File: src/rtl/ex_fw_ctrl_gen_pkg.sv
// Shared forwarding types: stage selects, the forwarding bus, tracker entries and the load-use FSM.
// Optional macro FW_WBLATE_EN (see ex_fw_ctrl_gen) does not change these types.
package core;

    localparam int CORE_REG_AW = 5;

    typedef enum logic [1:0] {
        NONE_STAGE   = 2'd0,
        MEM_STAGE    = 2'd1,
        WB_STAGE     = 2'd2,
        WBLATE_STAGE = 2'd3
    } fw_stage_e;

    typedef struct packed {
        fw_stage_e rs1;
        fw_stage_e rs2;
    } fw_cntrl_bus_t;

    typedef struct packed {
        logic                   valid;
        logic [CORE_REG_AW-1:0] rd;
        logic                   we;
        logic                   is_load;
    } fw_trk_entry_t;

    typedef enum logic {
        RUN      = 1'b0,
        LU_STALL = 1'b1
    } fw_fsm_e;

    // x0 is hard-wired zero, so a write to it can never be a real producer.
    function automatic logic fw_match(fw_trk_entry_t e, logic [CORE_REG_AW-1:0] src, logic use_src);
        return e.valid && e.we && (e.rd == src) && (src != '0) && use_src;
    endfunction

endpackage

File: src/rtl/ex_fw_ctrl_gen_src_match.sv
// Per-source producer search over the tracker; the youngest matching producer decides the select.
// With FW_WBLATE_EN undefined a WB-entry hit yields NONE_STAGE (register file is write-through).
module fw_src_match
    import core::*;
(
    input  logic [CORE_REG_AW-1:0] src,
    input  logic                   use_src,
    input  fw_trk_entry_t          trk_ex,
    input  fw_trk_entry_t          trk_mem,
    input  fw_trk_entry_t          trk_wb,
    output fw_stage_e              stage,
    output logic                   load_hit
);

    logic hit_ex;
    logic hit_mem;
    logic hit_wb;

    assign hit_ex  = fw_match(trk_ex,  src, use_src);
    assign hit_mem = fw_match(trk_mem, src, use_src);
    assign hit_wb  = fw_match(trk_wb,  src, use_src);

    // Select is named after where the producer will be once this source reaches EX.
    always_comb begin
        stage = NONE_STAGE;
        if (hit_ex) begin
            stage = MEM_STAGE;
        end else if (hit_mem) begin
            stage = WB_STAGE;
        end else if (hit_wb) begin
`ifdef FW_WBLATE_EN
            stage = WBLATE_STAGE;
`else
            stage = NONE_STAGE;
`endif
        end
    end

    assign load_hit = hit_ex && trk_ex.is_load;

endmodule

File: src/rtl/ex_fw_ctrl_gen.sv
// Forwarding-select generator and load-use interlock for the EX operand muxes.
// Optional macro FW_WBLATE_EN adds the WBLATE tracker entry and the WBLATE_STAGE select.
module ex_fw_ctrl_gen
    import core::*;
#(
    parameter int REG_AW           = CORE_REG_AW,
    parameter int LOAD_USE_BUBBLES = 1
) (
    input  logic              clk_i,
    input  logic              rst_i,
    input  logic              id_valid_i,
    input  logic [REG_AW-1:0] id_rs1_i,
    input  logic [REG_AW-1:0] id_rs2_i,
    input  logic              id_use_rs1_i,
    input  logic              id_use_rs2_i,
    input  logic [REG_AW-1:0] id_rd_i,
    input  logic              id_we_i,
    input  logic              id_is_load_i,
    input  logic              adv_i,
    input  logic              flush_i,
    output fw_cntrl_bus_t     fw_cntrl_o,
    output logic              stall_o
);

    localparam logic [1:0] LU_CNT_INIT = 2'(LOAD_USE_BUBBLES - 1);

    fw_trk_entry_t trk_ex;
    fw_trk_entry_t trk_mem;
    fw_trk_entry_t trk_wb;
`ifdef FW_WBLATE_EN
    fw_trk_entry_t trk_wblate;
`endif
    fw_trk_entry_t id_entry;
    fw_trk_entry_t ex_live;

    fw_stage_e  sel_rs1;
    fw_stage_e  sel_rs2;
    logic       lu_rs1;
    logic       lu_rs2;
    logic       hazard;
    logic       issue;
    fw_fsm_e    state;
    fw_fsm_e    state_n;
    logic [1:0] cnt;
    logic [1:0] cnt_n;

    fw_src_match u_match_rs1 (
        .src      (id_rs1_i),
        .use_src  (id_use_rs1_i),
        .trk_ex   (trk_ex),
        .trk_mem  (trk_mem),
        .trk_wb   (trk_wb),
        .stage    (sel_rs1),
        .load_hit (lu_rs1)
    );

    fw_src_match u_match_rs2 (
        .src      (id_rs2_i),
        .use_src  (id_use_rs2_i),
        .trk_ex   (trk_ex),
        .trk_mem  (trk_mem),
        .trk_wb   (trk_wb),
        .stage    (sel_rs2),
        .load_hit (lu_rs2)
    );

    assign hazard   = id_valid_i && (lu_rs1 || lu_rs2);
    assign id_entry = '{valid: 1'b1, rd: id_rd_i, we: id_we_i, is_load: id_is_load_i};
    assign issue    = id_valid_i && !stall_o && !flush_i;

    // A flushed EX instruction still walks down the pipe, but as a dead slot.
    always_comb begin
        ex_live = trk_ex;
        if (flush_i) begin
            ex_live.valid = 1'b0;
        end
    end

    always_comb begin
        state_n = state;
        cnt_n   = cnt;
        stall_o = 1'b0;
        if (flush_i) begin
            state_n = RUN;
            cnt_n   = '0;
        end else begin
            case (state)
                RUN: begin
                    if (hazard) begin
                        stall_o = 1'b1;
                        if (adv_i) begin
                            state_n = LU_STALL;
                            cnt_n   = LU_CNT_INIT;
                        end
                    end
                end
                LU_STALL: begin
                    if (cnt != '0) begin
                        stall_o = 1'b1;
                        if (adv_i) begin
                            cnt_n = cnt - 2'd1;
                        end
                    end else if (adv_i) begin
                        state_n = RUN;
                    end
                end
                default: begin
                    state_n = RUN;
                    cnt_n   = '0;
                end
            endcase
        end
    end

    // ID -> EX boundary: tracker shift and registered forwarding selects.
    always_ff @(posedge clk_i) begin
        if (rst_i) begin
            trk_ex.valid  <= 1'b0;
            trk_mem.valid <= 1'b0;
            trk_wb.valid  <= 1'b0;
`ifdef FW_WBLATE_EN
            trk_wblate.valid <= 1'b0;
`endif
            fw_cntrl_o <= '{rs1: NONE_STAGE, rs2: NONE_STAGE};
            state      <= RUN;
            cnt        <= '0;
        end else begin
            state <= state_n;
            cnt   <= cnt_n;
            if (adv_i) begin
`ifdef FW_WBLATE_EN
                trk_wblate <= trk_wb;
`endif
                trk_wb     <= trk_mem;
                trk_mem    <= ex_live;
                trk_ex     <= issue ? id_entry : fw_trk_entry_t'('0);
                fw_cntrl_o <= issue ? '{rs1: sel_rs1, rs2: sel_rs2}
                                    : '{rs1: NONE_STAGE, rs2: NONE_STAGE};
            end else if (flush_i) begin
                trk_ex.valid <= 1'b0;
            end
        end
    end

endmodule

File: config.mk
export PLATFORM = asap7
export DESIGN_NAME = ex_fw_ctrl_gen
export DESIGN_NICKNAME = d
export VERILOG_FILES = /design/src/rtl/ex_fw_ctrl_gen_pkg.sv /design/src/rtl/ex_fw_ctrl_gen_src_match.sv /design/src/rtl/ex_fw_ctrl_gen.sv
export SDC_FILE = /design/constraint.sdc
export NUM_CORES = 1
export LEC_CHECK = 0
export ABC_CLOCK_PERIOD_IN_PS = 350
export BUFFER_PORTS_ARGS = -buffer_cell BUFx2_ASAP7_75t_R
export CAP_MARGIN = 5
export CORE_MARGIN = 1
export CORE_UTILIZATION = 58
export CORNER = BC
export CTS_BUF_LIST = BUFx8_ASAP7_75t_R
export CTS_CLUSTER_DIAMETER = 30
export CTS_CLUSTER_SIZE = 16
export DETAILED_ROUTE_END_ITERATION = 16
export PLACE_DENSITY = 0.91
export REMOVE_ABC_BUFFERS = 1
export SYNTH_ARGS = -nofsm -noshare
export SYNTH_HDL_FRONTEND = slang
export SYNTH_SLANG_ARGS = --single-unit
File: constraint.sdc
# times in ps, capacitances in fF
create_clock -name clk_i -period 350 [get_ports clk_i]
set_input_delay 52.5 -clock clk_i [delete_from_list [all_inputs] [get_ports clk_i]]
set_output_delay 52.5 -clock clk_i [all_outputs]
set_load 1 [all_outputs]
==> out/results.txt, run 1 <==
vias - 1253
M4 Routed Length - 33 um
crit path kind - reg2out
Yosys warnings - 1
XOR/XNOR Fraction of Synth Area - 18.6%
Max IR drop VDD - 0.00486 V
Worst path max stage delay - 51 ps
GRT Total Usage - 7.23%
Crit. path cell count - 7
CTS tree - done
M3 wire length - 160 um
post-route ant nets - 0
total of max-cap violations - 0
part of the power in combinational logic - 21.2%
M2 wire length - 104 um
setup ws final - 59.5 ps
Hold Crit Class - in2reg
Simple-Gate Fraction of Synth Area - 21.3%
Synth area leader - DFFHQNx1
Post-DP HPWL - 262 um
drt total wl - 321 um
area grow syn2layout - 20.6%
FP Rows - 20
fin util - 72.1%
critical-path cell with the highest stage delay - DFFHQNx1
Post-synth ARST share - 0%
Clock Latency Late Sink - 35 ps
RSZ-0062 raised after global routing - no
cells after synthesis - 130
Clock Path Buffers - 2
Arrival @ worst endpoint - 238 ps
Synth cell types - 24
non-filler cells, final - 200
Compound-Gate Fraction of Synth Area - 18.5%
number of vias per cell - 6.27
Buffers on Ports - 28
hold_buf cts - 0
final hold violation count - 0
hold-critical path depth - 2
Power, Total - 0.234 mW
CP delay by family, top - simple AND/OR/NAND/NOR gates
Slew HR - 63.2%
DRT Pass-1 Iters - 2
DP Area - 20.8 um2
most frequent cells in the layout - 28 x BUFx2, 22 x DFFHQNx1, 19 x INVx1
GP Congestion - 0.510
Die Span X - 7.54 um
fraction of layout cells with a size suffix above 1 - 42.5%
Iteration-0 DRC Markers - 25
setup violators final - 0
Crit Path Max Fanout - 7
Slew Viols, Final - 0
total internal power - 0.176 mW
Die ar. - 56.8 um2
Max Freq - 3.44 GHz
run status - finished, final reports clean
syn_area_per_cell - 0.137 um2
Leak - 13.3 nW
combinational family with the most area after synthesis - simple AND/OR/NAND/NOR gates
vias in the first global route - 1284
Power Dens Cells - 10900 mW/mm2
dpl ws - 83.1 ps
Crit. End Element - output pin
register area share after synthesis - 36.1%
Sw Ratio - 24.8%
CP Data Required Time - 298 ps
cts repair resizes - 0
Critical Path Source Type - flip-flop
R2R cell count - 6
switching power total - 0.0579 mW
Clock Sinks - 22
starting density of the core - 59.8%
Die Y - 7.54 um
largest net degree at the start of global routing - 20
placed cells - 196
Final Critical Period - 290 ps
Core Box Area - 29.7 um2
top-level I/O count - 29
Primary FF master, synth - DFFHQNx1
commonest non-fill, non-tap cell in the layout - BUFx2
Synth Register Bits - 22
critical-path cell list - XOR2x1, AND5x1, AND4x2, OAI21x1, NAND2x1, AND2x2, BUFx2
# Post-CTS Setup Buffers - 0
TritonCTS Buffers - 3
Seq pwr share - 47.9%
slew at the pin closest to its max-slew limit - 118 ps
Ant. Diodes - 0
H-tree lvl count - 1
Design Area, Final - 21.4 um2
clock-pin slew on the worst setup and hold paths - 13 ps
DRC Markers - 0
Netlist Area Pre-Place - 17.8 um2
Final #Nets - 185
WP buf/inv - 1
GRT overflow - 0
reg2reg setup slack - 147 ps
Final Skew - 1.85 ps
CTS root buf - BUFx8
first-pass GRT wire length - 531 um
ranking of synthesized cells by area - DFFHQNx1 36%, XOR2x2 7.2%, XOR2x1 6.9%
total negative slack - 0 ps
final hold slack - 28.8 ps
Final period util - 83.0%
WL per Instance - 1.61 um
Clock power frac - 30.9%
Synth top area share - 36.1%
adder-cell share of the synthesized area - 0%
[cell type report]
class | instances | area (um2)
Inverter | 19 | 0.831
Sequential cell | 22 | 6.42
Timing Repair Buffer | 28 | 2.04
Fill cell | 132 | 8.31
Clock inverter | 1 | 0.0729
Tap cell | 40 | 1.17
Clock buffer | 3 | 0.525
Multi-Input combinational cell | 87 | 10.4
[worst paths after layout]
path / from / end
worst max register to register: ex_live[4]$_SDFFCE_PN0P_ / ex_live[0]$_SDFFCE_PN0P_
worst max-delay path: ex_live[4]$_SDFFCE_PN0P_ / stall_o
worst min-delay path: id_rd_i[1] / ex_live[3]$_SDFFCE_PN0P_
worst min register to register: cnt[1]$_SDFFE_PP0P_ / cnt[1]$_SDFFE_PP0P_
[power by group through the flow]
stage | clock, mW | combinational, mW | sequential [mW]
floorplan | 0 | 0.0371 | 0.114
global placement | 0 | 0.0481 | 0.115
detailed placement | 0 | 0.0493 | 0.115
CTS | 0.0728 | 0.0495 | 0.112
global route | 0.0753 | 0.0511 | 0.113
finish | 0.0723 | 0.0495 | 0.112
[registers in the layout, summed over array words and instances, names as in the netlist]
name,count
trk_ex,1
fw_cntrl_o,4
trk_mem,7
state,1
ex_live,7
cnt,2
[layer usage]
layer	global-route usage, %	up-vias	part of all wire [%]
M1	-	498	-
M2	14.0	657	32
M3	14.9	74	50
M4	3.31	24	10
M5	3.30	0	6.9
M6	0	0	0
M7	0	-	0
[Yosys cell counts (2+ instances only)]
master    number
AND3x1         5
AND4x1         4
AND5x1         4
AO21x1         3
AO22x2         7
AOI21x1        2
BUFx2          2
DFFHQNx1      22
INVx1         19
NAND2x1       10
NOR2x1         4
OA211x2        2
OA21x2        11
OAI21x1        2
OR3x1          5
OR5x1          3
XNOR2x2        5
XOR2x1         7
XOR2x2         8
[logic make-up after synthesis]
kind of cell           Yosys count
buffers and inverters           21
XOR/XNOR                        20
AO/OA/AOI/OAI                   28
AND/OR/NAND/NOR                 39
flip-flops                      22
Power figures use the tool's default switching activity.
==> run 2, diff against run 1 <==
Settings changed: ABC_CLOCK_PERIOD_IN_PS 350 to 285, CORE_UTILIZATION 58 to 56, PLACE_DENSITY 0.91 to 0.88.
Clock period 350 ps to 285 ps, I/O delays scaled along.
==> run 2 against run 1 <==
- non-clock buffer count is the same
- setup slack lost 53 ps
- clock power grew 24%
- critical path type unchanged
==> out/results.txt, run 2 (synthesized netlist as in run 1, its figures left out) <==
run status - finished, final reports clean
M3 wire length - 151 um
Final period util - 97.7%
fraction of layout cells with a size suffix above 1 - 43.1%
Seq pwr share - 47.9%
slew at the pin closest to its max-slew limit - 118 ps
Max Freq - 3.59 GHz
RSZ-0062 raised after global routing - no
Arrival @ worst endpoint - 236 ps
most frequent cells in the layout - 28 x BUFx2, 21 x DFFHQNx1, 19 x INVx1
Clock power frac - 31.1%
largest net degree at the start of global routing - 20
H-tree lvl count - 1
Max IR drop VDD - 0.00779 V
area grow syn2layout - 20.7%
setup violators final - 0
FP Rows - 20
part of the power in combinational logic - 21.1%
GRT overflow - 0
final hold violation count - 0
Final Critical Period - 278 ps
Crit. End Element - output pin
GP Congestion - 0.528
Die Y - 7.63 um
drt total wl - 307 um
vias in the first global route - 1296
TritonCTS Buffers - 3
Critical Path Source Type - flip-flop
Iteration-0 DRC Markers - 9
Slew HR - 63.1%
Final #Nets - 185
CTS root buf - BUFx8
DRC Markers - 0
Die Span X - 7.63 um
number of vias per cell - 6.25
highest routed layer - M5
clock-pin slew on the worst setup and hold paths - 13 ps
Post-DP HPWL - 256 um
Crit Path Max Fanout - 7
post-route ant nets - 0
Sw Ratio - 24.7%
Ant. Diodes - 0
Die ar. - 58.3 um2
crit path kind - reg2out
total internal power - 0.216 mW
total of max-cap violations - 0
Slew Viols, Final - 0
hold_buf cts - 0
first-pass GRT wire length - 529 um
# Post-CTS Setup Buffers - 0
Clock Sinks - 22
Power Dens Cells - 13400 mW/mm2
R2R cell count - 6
Clock Path Buffers - 2
total negative slack - 0 ps
M4 Routed Length - 25 um
dpl ws - 37.3 ps
Final Skew - 1.67 ps
commonest non-fill, non-tap cell in the layout - BUFx2
vias - 1250
setup ws final - 6.56 ps
Leak - 13.3 nW
WL per Instance - 1.54 um
CP Data Required Time - 242 ps
Clock Latency Late Sink - 35 ps
hold-critical path depth - 2
DRT Pass-1 Iters - 2
GRT Total Usage - 6.99%
starting density of the core - 59.2%
top-level I/O count - 29
Core Box Area - 30.0 um2
Hold Crit Class - in2reg
Buffers on Ports - 28
CTS tree - done
M2 wire length - 111 um
switching power total - 0.0711 mW
Power, Total - 0.287 mW
-- run 2: changes by cell type in the layout (fill, tap and decap cells not counted) --
cell      change
DFFHQNx2      +1
DFFHQNx1      -1
-- run 2: path summary, 6_finish.rpt --
check | slack [ps] | endpoint | start
worst max-delay path | 7 | stall_o | ex_live[4]$_SDFFCE_PN0P_
worst min-delay path | 19 | ex_live[3]$_SDFFCE_PN0P_ | id_rd_i[1]
worst max register to register | 82 | ex_live[5]$_SDFFCE_PN0P_ | ex_live[4]$_SDFFCE_PN0P_
worst min register to register | 43 | cnt[1]$_SDFFE_PP0P_ | cnt[1]$_SDFFE_PP0P_
-- run 2: repair_timing --
item | 4_1_cts | 5_1_grt
resized for setup | 0 | 1
endpoints found under the hold margin | 0 | 0
endpoints found under the setup margin | 0 | 1
-- run 2: worst max-delay path, cell delays in order, from the launching register on --
cell and delay (ps):
DFFHQNx1 50, XOR2x1 19, AND5x1 30, AND4x2 32, OAI21x1 19, NAND2x1 20
AND2x2 18, BUFx2 13
-- run 2: metal layers --
metal,up-vias,global-route usage (%)
M5,0,3.17
M4,23,2.26
M2,651,14.5
M1,500,-
M3,76,14.3
M7,-,0
M6,0,0
-- run 2: cell type report --
type                       instances  area, um2
sequential                        22       6.43
timing repair buffer              28       2.04
fill                             152       8.59
clock inverter                     1     0.0729
tap                               40       1.17
clock buffer                       3      0.525
multi-input combinational         87       10.4
inverter                          19      0.831
-- run 2: power by group through the flow --
stage | clock network, mW | registers (mW) | logic, mW
floorplan | 0 | 0.140 | 0.0455
global placement | 0 | 0.141 | 0.0592
detailed placement | 0 | 0.141 | 0.0604
CTS | 0.0896 | 0.138 | 0.0606
global route | 0.0921 | 0.138 | 0.0629
finish | 0.0893 | 0.138 | 0.0605
-- run 2: stage by stage --
step	hold slack (ps)	utilization (%)	cells	instance area (um2)
finish	19.1	71.4	200	21.4
CTS	19.6	71.4	200	21.4
global route	18.5	71.4	200	21.4
global placement	42.2	69.4	196	20.8
detailed placement	41.9	69.4	196	20.8
floorplan	37.5	-	128	17.6
==> run 3, diff against run 2 <==
Settings changed: CORE_ASPECT_RATIO set to 0.8.
==> run 3 against run 2 <==
- sequential power about the same
- setup slack improved by 0.74 ps
- via count rose by 1.6%
- die area up 0.24%
- fmax rose by 0.27%
- hold slack lost 0.43 ps
- cell area shrank 0.48%
- cell count down 2.0%
- critical path type unchanged
- critical endpoint unchanged
- largest cell class unchanged
- highest routed layer unchanged
==> out/results.txt, run 3 (synthesized netlist as in run 1, its figures left out) <==
Max Freq - 3.60 GHz
Fillers - 157
Final Skew - 2.38 ps
Die Y - 7.04 um
Slew Viols, Final - 0
crit path kind - reg2out
Die ar. - 58.4 um2
Final Critical Period - 278 ps
final hold violation count - 0
FF+latch area - 6.44 um2
GRT overflow - 0
top-level I/O count - 29
setup violators final - 0
DRC Markers - 0
Clock Latency Late Sink - 35 ps
Power Dens Cells - 13500 mW/mm2
Crit Path Max Fanout - 7
fraction of layout cells with a size suffix above 1 - 43.8%
most frequent cells in the layout - 28 x BUFx2, 20 x DFFHQNx1, 19 x INVx1
area grow syn2layout - 20.1%
CTS tree - done
Slew HR - 63.4%
Iteration-0 DRC Markers - 15
RSZ-0062 raised after global routing - no
total of max-cap violations - 0
clock-pin slew on the worst setup and hold paths - 14 ps
largest net degree at the start of global routing - 20
slew at the pin closest to its max-slew limit - 117 ps
CTS root buf - BUFx8
Final period util - 97.4%
Final #Nets - 185
GP Congestion - 0.544
Critical Path Source Type - flip-flop
Post-DP HPWL - 269 um
total negative slack - 0 ps
GRT Total Usage - 7.37%
CP Data Required Time - 242 ps
WL per Instance - 1.63 um
footprint of the multi-input gates - 10.4 um2
first-pass GRT wire length - 544 um
H-tree lvl count - 1
starting density of the core - 58.4%
DRT Pass-1 Iters - 2
vias in the first global route - 1266
Core Box Area - 30.4 um2
run status - finished, final reports clean
drt total wl - 320 um
Crit. End Element - output pin
final hold slack - 18.7 ps
Buffers on Ports - 28
Hold Crit Class - in2reg
fin util - 70.1%
Clock Sinks - 22
post-route ant nets - 0
number of vias per cell - 6.48
Max IR drop VDD - 0.00435 V
Arrival @ worst endpoint - 235 ps
Ant. Diodes - 0
Clock Path Buffers - 2
Leak - 13.4 nW
commonest non-fill, non-tap cell in the layout - BUFx2
Die Span X - 8.30 um
TritonCTS Buffers - 3
hold_buf cts - 0
FP Rows - 18
vias - 1270
run 3: routing by layer:
layer / GRT usage, % / vias to the layer above / wire length [um]
M1: - / 501 / -
M2: 15.2 / 670 / 122
M3: 15.2 / 80 / 156
M4: 2.93 / 19 / 25
M5: 2.64 / 0 / 16
M6: 0 / 0 / 0
M7: 0 / - / 0
run 3: worst max-delay path: stages (launching register included):
cell      delay [ps]
DFFHQNx1          49
XOR2x1            19
AND4x1            24
AND5x1            36
OAI21x1           20
NAND2x1           20
AND2x2            18
BUFx2             13
run 3: report_power, final:
| part | internal [mW] | switching (mW) |
|---|---|---|
| combinational | 0.0389 | 0.0217 |
| sequential | 0.128 | 0.0102 |
| clock | 0.0497 | 0.0399 |
| total | 0.216 | 0.0717 |
run 3: final cells by class:
class / instances / share of cell area, %
Clock inverter: 1 / 0.342
Inverter: 19 / 3.89
Timing Repair Buffer: 28 / 9.56
Sequential cell: 22 / 30.2
Multi-Input combinational cell: 87 / 48.6
Tap cell: 36 / 4.92
Clock buffer: 3 / 2.46
run 3: repair_timing:
action,CTS,global route
setup buffers,0,0
endpoints found under the setup margin,0,1
gates resized for setup,0,2
run 3: through the flow:
step | instances | total power, mW | area [um2] | setup slack, ps
6_report | 196 | 0.288 | 21.3 | 7.30
5_1_grt | 196 | 0.293 | 21.3 | 1.59
4_1_cts | 196 | 0.288 | 21.3 | 5.90
3_5_place_dp | 192 | 0.202 | 20.7 | 37.3
3_3_place_gp | 192 | 0.200 | 20.7 | 40.1
2_1_floorplan | 128 | 0.185 | 17.6 | 65.3
run 3: path summary, 6_finish.rpt:
check	from	end	slack, ps	depth (start not counted)
worst min register to register	trk_mem[7]$_SDFFE_PP0P_	trk_mem[7]$_SDFFE_PP0P_	43	1
worst max register to register	ex_live[2]$_SDFFCE_PN0P_	ex_live[5]$_SDFFCE_PN0P_	84	6
worst max-delay path	ex_live[3]$_SDFFCE_PN0P_	stall_o	7	7
worst min-delay path	id_is_load_i	ex_live[0]$_SDFFCE_PN0P_	19	2
